### config.mk
export PLATFORM = asap7
export DESIGN_NAME = hwag_angle_channel
export DESIGN_NICKNAME = d
export VERILOG_FILES = /design/src/rtl/hwag_angle_channel.sv
export SDC_FILE = /design/constraint.sdc
export NUM_CORES = 1
export LEC_CHECK = 0
export BUFFER_PORTS_ARGS = -buffer_cell BUFx2_ASAP7_75t_R
export CAP_MARGIN = 20
export CELL_PAD_IN_SITES_DETAIL_PLACEMENT = 0
export CELL_PAD_IN_SITES_GLOBAL_PLACEMENT = 2
export CORE_ASPECT_RATIO = 1.2
export CORE_UTILIZATION = 35
export CORNER = WC
export CTS_CLUSTER_SIZE = 14
export DETAILED_ROUTE_END_ITERATION = 12
export PLACE_DENSITY_LB_ADDON = 0.1
export SYNTH_ARGS = -nofsm -noshare
export SYNTH_HDL_FRONTEND = slang
export SYNTH_SLANG_ARGS = --single-unit
### constraint.sdc
# times in ps, capacitances in fF
create_clock -name clk -period 905 [get_ports clk]
set_input_delay 90.5 -clock clk [delete_from_list [all_inputs] [get_ports clk]]
set_output_delay 90.5 -clock clk [all_outputs]
set_load 2 [all_outputs]
### src/rtl/hwag_angle_channel.sv
// Angle-window output channel: drives out high from on_angle to off_angle (wrap-safe).
// Optional on-time limit is built when HWAG_CH_TMO_EN is defined.
module hwag_angle_channel #(
  parameter int ANGLE_WIDTH = 24,
  parameter int ANGLE_TOP   = 3839,
  parameter int TMO_WIDTH   = 20
) (
  input  logic                   clk,
  input  logic                   rst,
  input  logic                   sync,
  input  logic [ANGLE_WIDTH-1:0] angle,
  input  logic                   angle_tick,
  input  logic                   ena,
  input  logic                   cfg_we,
  input  logic [ANGLE_WIDTH-1:0] on_angle,
  input  logic [ANGLE_WIDTH-1:0] off_angle,
  input  logic [TMO_WIDTH-1:0]   tmo_limit,
  output logic                   out,
  active,
  output logic                   upd_pending,
  output logic                   tmo_flag
);

  typedef enum logic [1:0] {
    S_IDLE,
    S_WAIT_REV,
    S_ARMED,
    S_ACTIVE
  } state_t;

  state_t r_state;

  logic [ANGLE_WIDTH-1:0] r_pend_on, r_pend_off;
  logic [ANGLE_WIDTH-1:0] r_work_on, r_work_off;
  logic                   r_out, r_active, r_upd;

  logic                   w_run;
  logic                   w_boundary;
  logic [ANGLE_WIDTH-1:0] w_load_on, w_load_off;
  logic [ANGLE_WIDTH-1:0] w_on_eff, w_off_eff;
  logic                   w_window_ok;
  logic                   w_on_hit, w_off_hit;
  logic                   w_tmo_expire;

  localparam logic [ANGLE_WIDTH-1:0] LP_TOP = ANGLE_WIDTH'(ANGLE_TOP);

  // Values loaded on a boundary take effect for matching in that same cycle.
  always_comb begin
    w_run       = sync & ena;
    w_boundary  = angle_tick & (angle == '0);
    w_load_on   = cfg_we ? on_angle  : r_pend_on;
    w_load_off  = cfg_we ? off_angle : r_pend_off;
    w_on_eff    = w_boundary ? w_load_on  : r_work_on;
    w_off_eff   = w_boundary ? w_load_off : r_work_off;
    w_window_ok = (w_on_eff != w_off_eff);
    w_on_hit    = angle_tick & w_window_ok & (angle == w_on_eff)  & (w_on_eff  <= LP_TOP);
    w_off_hit   = angle_tick & w_window_ok & (angle == w_off_eff) & (w_off_eff <= LP_TOP);
  end

  always_ff @(posedge clk) begin
    if (!rst) begin
      r_pend_on  <= '0;
      r_pend_off <= '0;
      r_work_on  <= '0;
      r_work_off <= '0;
      r_upd      <= 1'b0;
    end else begin
      if (cfg_we) begin
        r_pend_on  <= on_angle;
        r_pend_off <= off_angle;
      end
      if (w_boundary) begin
        r_work_on  <= w_load_on;
        r_work_off <= w_load_off;
        r_upd      <= 1'b0;
      end else if (cfg_we) begin
        r_upd      <= 1'b1;
      end
    end
  end

  always_ff @(posedge clk) begin
    if (!rst) begin
      r_state  <= S_IDLE;
      r_out    <= 1'b0;
      r_active <= 1'b0;
    end else if (!w_run) begin
      r_state  <= S_IDLE;
      r_out    <= 1'b0;
      r_active <= 1'b0;
    end else begin
      case (r_state)
        S_IDLE: begin
          r_state <= S_WAIT_REV;
        end
        S_WAIT_REV: begin
          if (w_boundary) begin
            if (w_on_hit) begin
              r_state  <= S_ACTIVE;
              r_out    <= 1'b1;
              r_active <= 1'b1;
            end else begin
              r_state  <= S_ARMED;
            end
          end
        end
        S_ARMED: begin
          if (w_on_hit) begin
            r_state  <= S_ACTIVE;
            r_out    <= 1'b1;
            r_active <= 1'b1;
          end
        end
        S_ACTIVE: begin
          if (w_off_hit || w_tmo_expire) begin
            r_state  <= S_ARMED;
            r_out    <= 1'b0;
            r_active <= 1'b0;
          end
        end
        default: begin
          r_state  <= S_IDLE;
          r_out    <= 1'b0;
          r_active <= 1'b0;
        end
      endcase
    end
  end

`ifdef HWAG_CH_TMO_EN
  logic [TMO_WIDTH-1:0] r_tmo_cnt;
  logic                 r_tmo_flag;

  // Counter holds the number of ACTIVE cycles already spent, so expiry hits on the limit-th one.
  assign w_tmo_expire = (r_state == S_ACTIVE) && (tmo_limit != '0) &&
                        (r_tmo_cnt == tmo_limit - 1'b1);

  always_ff @(posedge clk) begin
    if (!rst) begin
      r_tmo_cnt  <= '0;
      r_tmo_flag <= 1'b0;
    end else begin
      if (r_state != S_ACTIVE) r_tmo_cnt <= '0;
      else                     r_tmo_cnt <= r_tmo_cnt + 1'b1;
      if (w_run && w_tmo_expire && !w_off_hit) r_tmo_flag <= 1'b1;
      else if (cfg_we)                         r_tmo_flag <= 1'b0;
    end
  end

  assign tmo_flag = r_tmo_flag;
`else
  logic w_unused_tmo;
  assign w_unused_tmo = ^tmo_limit;
  assign w_tmo_expire = 1'b0;
  assign tmo_flag     = 1'b0;
`endif

  assign out         = r_out;
  assign active      = r_active;
  assign upd_pending = r_upd;

endmodule
==> run metrics, run 1 <==
compound-cell area share of the yosys netlist=a little under a quarter; TritonCTS buffer count=9; syn_area_per_cell=~0.12 µm²; largest net degree at the start of global routing=between 50 and 60; DRC=0; Initial Utilization=between 30% and 40%; min cycle time layout=between 700 and 800 ps; average wire per standard cell=slightly below 3 µm; H-Tree Depth=3; WL M3=roughly 1400 µm; Max Clk Rate=~1400 MHz; share of layout cells above drive strength 1=between 40% and 50%; drt initial violations=approximately 180; final worst-path cycle share=between 70 and 80%; DP Worst Slack=roughly 100 ps; Seq/Total Area, Yosys=28.52%; Die Wd=17.68 µm; total track usage=under 10%; Adder-Cell Fraction of Synth Area=0%; synthesized flop and latch total=between 100 and 150; Net Count, Synth=around 930; kind of critical path=primary input to flop; Yosys top cell area share=around 29%; Worst-path clk slew=49 ps; area leader, netlist=DFFHQNx1; Die ar.=368.0 µm²; max-cap viol count=0; floorplan core area=~290 µm²; final core occ=38.12%; Nets=between 900 and 1000; number of setup buffers added after CTS=0; simple-gate share of the synthesized area=approximately 33%; Root Driver=BUFx4; Pleak=1349 nW; first-pass GRT wire length=between 4000 and 5000 µm; post-route ant nets=0; Slew HR=roughly a third; Sum Neg Setup Slack=0 ps; vias in the first global route=just over 7000; ant diodes=0; CP Capture Type=flop; Fin Clk Skew=about 6.2 ps; xor/xnor cell area share of the yosys netlist=between 6 and 7%; CP Launch Type=primary input; cts repair resizes=0; worst skew pair latency=about 100 ps; # fillers=between 1000 and 1500; routed vias=a little under 8000; final hold viol count=0; CTS tree=done; Least-Margin Pin Slew=212.6 ps; Power Density=about 1800 nW/µm²; number of top-level pins=approximately 100; Buffers on Ports=80; Syn Inst Count=around 830; DRT M2 WL=1263 µm; pins over their slew limit=0; drt total wl=2907 µm; grt ovf=0; worst-case clock buffer depth=2; Peak supply drop=a little under 700 µV; Final HPWL DP=2220 µm; Synth-to-Final Area Change=7.314%; largest family of logic cells by synthesized area=simple AND/OR/NAND/NOR gates; final setup fails=0; Max Fanout on Critical Path=33; DR vias/cell=7.770; Syn Std Cell Area=103.3 µm²; clk sinks=between 100 and 150; Hold Crit Class=primary input to flop; RSZ-0062 raised after global routing=no; CTS Hold Bufs=0; First-pass DRT Iterations=4; Warnings, synthesis=1; Rows=between 60 and 70; chip height=approximately 21 µm; synth top area cells=DFFHQNx1 (29%), AND2x2 (6.2%), NAND2x1 (5.8%); Worst EP arrival=809 ps; WP data required=about 1000 ps; library cells used by synthesis=35; Final Wtd Congestion=approximately 0.59; Tot Pwr=around 0.0002 W; wire length on M4=~200 µm; final worst slack=just under 200 ps; status=finished clean
## critical path: stages
cell and delay (ps):
BUFx2 41, OR4x1 62, OR5x1 86, BUFx5 67, OR4x1 74, OA211x2 67
OR4x1 72, OR5x1 68, OR5x1 81, OA21x2 41, OA21x2 35
## cell families (layout without fill, tap and decap cells)
logic type             count (synthesis)  count (layout)
XOR/XNOR                              44              44
buffers and inverters                136             173
AND/OR/NAND/NOR                      361             361
other                                  1               1
flip-flops                           101             101
AO/OA/AOI/OAI                        185             185
## cells in the final DEF, fill, tap and decap left out, types with 6 or more instances in the layout
| cell | netlist | routed |
|---|---|---|
| AND4x1 | 25 | 25 |
| DFFHQNx1 | 101 | 101 |
| OAI21x1 | 8 | 8 |
| OR4x1 | 26 | 26 |
| OA31x2 | 14 | 14 |
| XNOR2x2 | 25 | 25 |
| BUFx2 | 79 | 91 |
| OA211x2 | 50 | 50 |
| AND5x1 | 14 | 14 |
| BUFx4 | 0 | 10 |
| OR3x1 | 18 | 18 |
| AND3x1 | 16 | 16 |
| AND2x2 | 73 | 73 |
| AO211x2 | 9 | 9 |
| AO21x1 | 37 | 37 |
| XOR2x2 | 19 | 19 |
| NOR2x1 | 63 | 63 |
| OA21x2 | 29 | 29 |
| INVx1 | 56 | 55 |
| NAND2x1 | 69 | 69 |
| OR2x2 | 28 | 28 |
| OR5x1 | 21 | 21 |
| OA22x2 | 6 | 6 |
| AO31x2 | 8 | 8 |
| NOR3x1 | 8 | 8 |
| AOI211x1 | 7 | 7 |
## sequential cells by signal (all words and copies together) (netlist names)
register     flops
r_pend_off      24
r_pend_on       24
r_work_off      24
r_work_on       24
r_state          2
active           1
out              1
upd_pending      1
## synth_stat cells
library cell	count
NOR2x1	63
OA211x2	50
AO221x1	2
INVx1	56
AO31x2	8
OR5x1	21
DFFHQNx1	101
OA222x2	1
OA33x2	2
AO32x1	1
NOR3x1	8
AOI221x1	1
NAND2x1	69
OR2x2	28
OA31x2	14
XOR2x2	19
AND3x1	16
BUFx2	79
AND5x1	14
AO21x1	37
OR4x1	26
OA21x2	29
AOI22x1	5
OR3x1	18
TIELOx1	1
OA22x2	6
AO22x1	1
AOI211x1	7
AOI21x1	4
BUFx3	1
AO211x2	9
OAI21x1	8
AND2x2	73
AND4x1	25
XNOR2x2	25
## layout make-up
type                            instances  area (µm²)  share of cell area [%]
Clock buffer                           13       1.341                   1.210
Clock inverter                          3      0.2187                  0.1973
Inverter                               56       2.464                   2.223
Multi-Input combinational cell        590       65.48                   59.08
Sequential cell                       101       29.45                   26.58
Tap cell                              138       4.024                   3.631
Tie cell                                1     0.04374                 0.03947
Timing Repair Buffer                  101       7.800                   7.039
## power by group
part	total [W]	switching [W]	internal (W)	leakage (nW)
sequential	0.000108	0.00000134	0.000106	265
clock	0.0000572	0.0000364	0.0000207	24.6
combinational	0.0000401	0.0000203	0.0000187	1060
## final timing paths
kind / cells after the start / to / start / slack [ps]
hold / removal: 3 / r_state[0] / sync / 41
setup / recovery: 11 / out / angle[21] / 196
setup reg to reg: 9 / out / r_pend_off[13] / 300
hold reg to reg: 1 / r_work_on[17] / r_work_on[17] / 93
## stage by stage
step	hold slack, ps	cell area (µm²)	instances
after CTS	39.27	110.8	1003
after detailed placement	91.93	109.3	987
after global placement	92.14	109.3	987
after global routing	35.40	110.8	1003
final	41.07	110.8	1003
after floorplan	87.87	103.3	828
## routing by layer
layer / up-vias / part of all wire [%] / global-route usage, %
M2: 4358 / 43 / 22.77
M1: 2964 / - / -
M4: 59 / 6.8 / 2.423
M5: 2 / 2.6 / 2.196
M3: 410 / 47 / 18.45
M6: 0 / 0 / 0
M7: - / 0 / 0
Note: power is estimated with default switching activity, not from simulation.
==> inputs of run 2 (changes only) <==
Clock period 905 ps to 724 ps, I/O delays scaled along.
==> run metrics, run 2 (synthesized netlist as in run 1, its figures left out) <==
Worst EP arrival=746 ps (-62 ps); CTS Hold Bufs=0 (unchanged); grt ovf=0 (unchanged); final hold viol count=0 (unchanged); CP bufs+invs=2 (unchanged); Peak supply drop=939.2 µV (+37%); Pleak=1467 nW (+8.8%); most frequent cells in the layout=BUFx2 (130), DFFHQNx1 (101), AND2x2 (73); WP data required=826 ps (-178 ps); worst-path cell chain=BUFx2 > OR4x1 > OR5x1 > BUFx3 > OR4x1 > OA211x2 > OR4x1 > OR5x1 > OR5x1 > OA21x2 > OA21x2; total track usage=9.693% (+0.26 points); post-route ant nets=0 (unchanged); Max Clk Rate=approximately 1600 MHz; ant diodes=0 (unchanged); final setup fails=0 (unchanged); # fillers=1510 (+3.7%); DRC=0 (unchanged); r2r setup slk=129 ps (-171 ps); Crit. Startpoint=angle[8]; CP Launch Type=primary input; RR Endpoint=active; DR vias/cell=7.616 (-2.0%); Die Wd=17.68 µm (unchanged); Initial Utilization=35.52% (unchanged); largest net degree at the start of global routing=73 (+28%); status=finished clean; kind of critical path=primary input to flop; DRT M2 WL=1325 µm (+4.9%); Synth-to-Final Area Change=12.57%; Least-Margin Pin Slew=250.2 ps (+37.55 ps); final instance area=116.2 µm² (+4.9%); min cycle time layout=644.0 ps; Worst path depth=11 (unchanged); number of setup buffers added after CTS=0 (unchanged); worst skew pair latency=103 ps (about the same); Worst-path clk slew=48 ps (about the same); wire length on M4=213 µm (+7.6%); Nets=1014 (+5.8%); Power Density=2396 nW/µm² (+30%); Rows=69 (unchanged); routed vias=8065 (+3.5%); drt total wl=2983 µm (+2.6%); First-pass DRT Iterations=4 (unchanged); area of the multi-input gates=65.48 µm² (unchanged); floorplan core area=290.7 µm² (unchanged); RSZ-0062 raised after global routing=no; Die ar.=368.0 µm² (unchanged); WL M3=1377 µm (+0.66%); CTS tree=done; Crit-path slowest cell=OR5x1; family with the most delay on the worst path=simple AND/OR/NAND/NOR gates; Sum Neg Setup Slack=0 ps (unchanged); Seq. cell area=29.45 µm² (unchanged); share of layout cells above drive strength 1=47.56% (+3.4 points); Hold Crit Class=primary input to flop; vias in the first global route=7340 (+3.8%); average wire per standard cell=2.817 µm (-2.8%); pins over their slew limit=0 (unchanged); Slew HR=21.82% (-12 points); Buffers on Ports=80 (unchanged); worst-case clock buffer depth=2 (unchanged); cts repair resizes=0 (unchanged); most common cell after layout, fill and taps aside=BUFx2; Final HPWL DP=2353 µm (+6.0%); final worst-path cycle share=between 80% and 90%; max-cap viol count=0 (unchanged); Root Driver=BUFx4; CP Capture Type=flop; path depth of the worst reg2reg path=9 (unchanged); chip height=20.82 µm (unchanged); TritonCTS buffer count=9 (unchanged); slowest stage delay, CP=94 ps (+9 ps); clk sinks=101 (unchanged); Fin Clk Skew=6.727 ps (+0.5161 ps); Tot Pwr=0.0002786 W (+36%); number of top-level pins=102 (unchanged); RR Startpoint=r_pend_off[17]; DP Area=114.0 µm² (+4.4%); drt initial violations=129 (-29%); max layer used=M5; first-pass GRT wire length=4370 µm (+3.0%); H-Tree Depth=3 (unchanged); Max Fanout on Critical Path=7 (-79%); Final Wtd Congestion=0.6006 (+0.99%); crit path capture=active
-- run 2: cell count changes in the layout (fill, tap and decap cells not counted), sizes merged --
cell  delta
BUF     +59
INV      -3
-- run 2: worst register-to-register path, delay by kind of cell, from the launching register on --
family | cells | stage delay (ps)
and+or+nand+nor | 5 | 311
AOI/OAI and AO/OA | 4 | 203
DFF | 1 | 85
-- run 2: area by class of cell --
class	instances	share of cell area (%)
clock buffer	16	1.906
tie	1	0.03763
multi-input combinational	590	56.33
sequential	101	25.34
tap	138	3.462
inverter	56	2.120
timing repair buffer	157	10.81
-- run 2: stage by stage --
step | setup slack [ps] | utilization (%) | std cells | hold WS, ps
2_1_floorplan | 50.90 | - | 828 | 87.87
3_3_place_gp | -23.63 | 39.22 | 1043 | 91.61
3_5_place_dp | -24.91 | 39.22 | 1043 | 94.01
4_1_cts | 86.57 | 39.98 | 1059 | 20.66
5_1_grt | 76.33 | 39.98 | 1059 | 16.61
6_report | 79.96 | 39.98 | 1059 | 21.96
-- run 2: worst min-delay path by stage --
stage	slack, ps	depth (start not counted)	to	start
after detailed placement	94	1	r_work_on[17]	r_work_on[17]
after global placement	92	1	r_work_on[17]	r_work_on[17]
after global routing	17	3	active	sync
after CTS	21	3	r_state[0]	sync
after floorplan	88	1	r_work_on[17]	r_work_on[17]
final	22	3	out	sync
-- run 2: routing by layer --
metal,GRT usage (%),up-vias
M2,23.89,4492
M3,18.70,440
M4,2.413,57
M7,0,-
M1,-,3076
M6,0,0
M5,2.097,0
-- run 2: report_power, final --
| group | total (W) | internal (W) | switching (W) |
|---|---|---|---|
| clock network | 0.0000907 | 0.0000457 | 0.0000449 |
| registers | 0.000135 | 0.000133 | 0.00000175 |
| logic | 0.0000532 | 0.0000258 | 0.0000263 |
==> inputs of run 3 (changes only) <==
==> constraint.sdc (replaced) <==
# times in ps, capacitances in fF
create_clock -name clk -period 724 [get_ports clk]
set_input_delay 144.8 -clock clk [delete_from_list [all_inputs] [get_ports clk]]
set_output_delay 144.8 -clock clk [all_outputs]
set_load 2 [all_outputs]
==> run metrics, run 3 (synthesized netlist as in run 1, its figures left out) <==
final worst slack=24.60 ps (-55.36 ps); most frequent cells in the layout=BUFx2 (201), DFFHQNx1 (101), AND2x2 (73); average wire per standard cell=2.708 µm (-3.9%); number of top-level pins=102 (unchanged); worst-case clock buffer depth=2 (unchanged); CP Launch Type=primary input; Die Wd=17.68 µm (unchanged); worst skew pair latency=103 ps (about the same); TritonCTS buffer count=9 (unchanged); CTS tree=done; CTS Hold Bufs=0 (unchanged); max-cap viol count=0 (unchanged); Final Wtd Congestion=0.6061 (+0.92%); Initial Utilization=35.52% (unchanged); Slew HR=42.53% (+21 points); first-pass GRT wire length=4510 µm (+3.2%); Buffers on Ports=80 (unchanged); Final Non-Filler Cells=1141 (+7.7%); Power Density=2157 nW/µm² (-10%); Worst EP arrival=798 ps (+52 ps); DP Area=120.6 µm² (+5.7%); WP data required=823 ps (-3 ps); final instance area=122.0 µm² (+5.0%); post-route ant nets=0 (unchanged); most common cell after layout, fill and taps aside=BUFx2; grt ovf=0 (unchanged); min cycle time layout=699.4 ps (+55.36 ps); Final HPWL DP=2475 µm (+5.2%); Fin Clk Skew=8.601 ps (+1.875 ps); drt total wl=3090 µm (+3.6%); First-pass DRT Iterations=4 (unchanged); routed vias=8506 (+5.5%); chip height=20.82 µm (unchanged); DP Worst Slack=-75.09 ps (-50.17 ps); Max Fanout on Critical Path=16 (+9); kind of critical path=primary input to flop; Max Clk Rate=1430 MHz (-7.9%); Rows=69 (unchanged); final setup fails=0 (unchanged); pins over their slew limit=0 (unchanged); largest net degree at the start of global routing=73 (unchanged); DR vias/cell=7.455 (-2.1%); Die ar.=368.0 µm² (unchanged); Pleak=1594 nW (+8.6%); status=finished clean; vias in the first global route=7697 (+4.9%); Root Driver=BUFx4; share of layout cells above drive strength 1=51.84% (+4.3 points); Peak supply drop=770.2 µV (-18%); Sum Neg Setup Slack=0 ps (unchanged); placed insts=1126 (+8.0%); clk sinks=101 (unchanged); Worst-path clk slew=47 ps (-2 ps); RSZ-0062 raised after global routing=no; DRC=0 (unchanged); total track usage=9.972% (+0.28 points); Nets=1097 (+8.2%); Synth-to-Final Area Change=18.18%; number of setup buffers added after CTS=0 (unchanged); cts repair resizes=0 (unchanged); ant diodes=0 (unchanged); final worst-path cycle share=96.60% (+7.6 points); H-Tree Depth=3 (unchanged); final hold viol count=0 (unchanged); CP Capture Type=flop; drt initial violations=202 (+57%); floorplan core area=290.7 µm² (unchanged); Least-Margin Pin Slew=183.9 ps (-66.25 ps); Hold Crit Class=flop to flop; Tot Pwr=0.0002633 W (-5.5%)
## run 3: worst paths after layout
| path | start | endpoint | slack, ps | depth (start not counted) |
|---|---|---|---|---|
| setup reg to reg | r_pend_off[13] | active | 127 | 9 |
| setup / recovery | angle[8] | active | 25 | 11 |
| hold reg to reg | r_work_on[17] | r_work_on[17] | 92 | 1 |
| hold / removal | r_work_on[17] | r_work_on[17] | 92 | 1 |
## run 3: layout make-up
class	count	area, µm²
clock buffers	12	1.225
clock inverters	3	0.2479
fillers	1516	168.7
inverters	56	2.464
multi-input cells	590	65.48
flip-flops and latches	101	29.45
well taps	138	4.024
tie cells	1	0.04374
repair buffers	240	19.11
## run 3: per-stage QoR
| stage | util, % | hold WS, ps |
|---|---|---|
| final | 41.98 | 91.89 |
| after global routing | 41.98 | 90.66 |
| after CTS | 41.98 | 93.16 |
| after detailed placement | 41.47 | 91.30 |
| after global placement | 41.47 | 91.01 |
| after floorplan | - | 87.81 |
## run 3: per-layer routing
layer / track usage [%] / wire [µm] / vias to the layer above
M1: - / - / 3241
M7: 0 / 0 / -
M4: 2.726 / 240 / 74
M2: 24.29 / 1335 / 4735
M5: 2.348 / 86 / 0
M6: 0 / 0 / 0
M3: 19.14 / 1428 / 456
## run 3: critical path, stage by stage
cell and delay [ps]:
BUFx2 34, OR4x1 59, OR5x1 82, BUFx3 61, OR5x1 77, OA211x2 56, OR3x1 46, OR5x1 74
OR5x1 79, OA21x2 40, OA21x2 36
## run 3: report_power, final
part / leakage (nW) / switching (W) / internal [W] / total (W)
sequential: 265 / 0.00000174 / 0.000133 / 0.000135
clock: 23.5 / 0.0000463 / 0.0000242 / 0.0000706
combinational: 1310 / 0.0000277 / 0.0000291 / 0.0000581
total: 1590 / 0.0000757 / 0.000186 / 0.000263
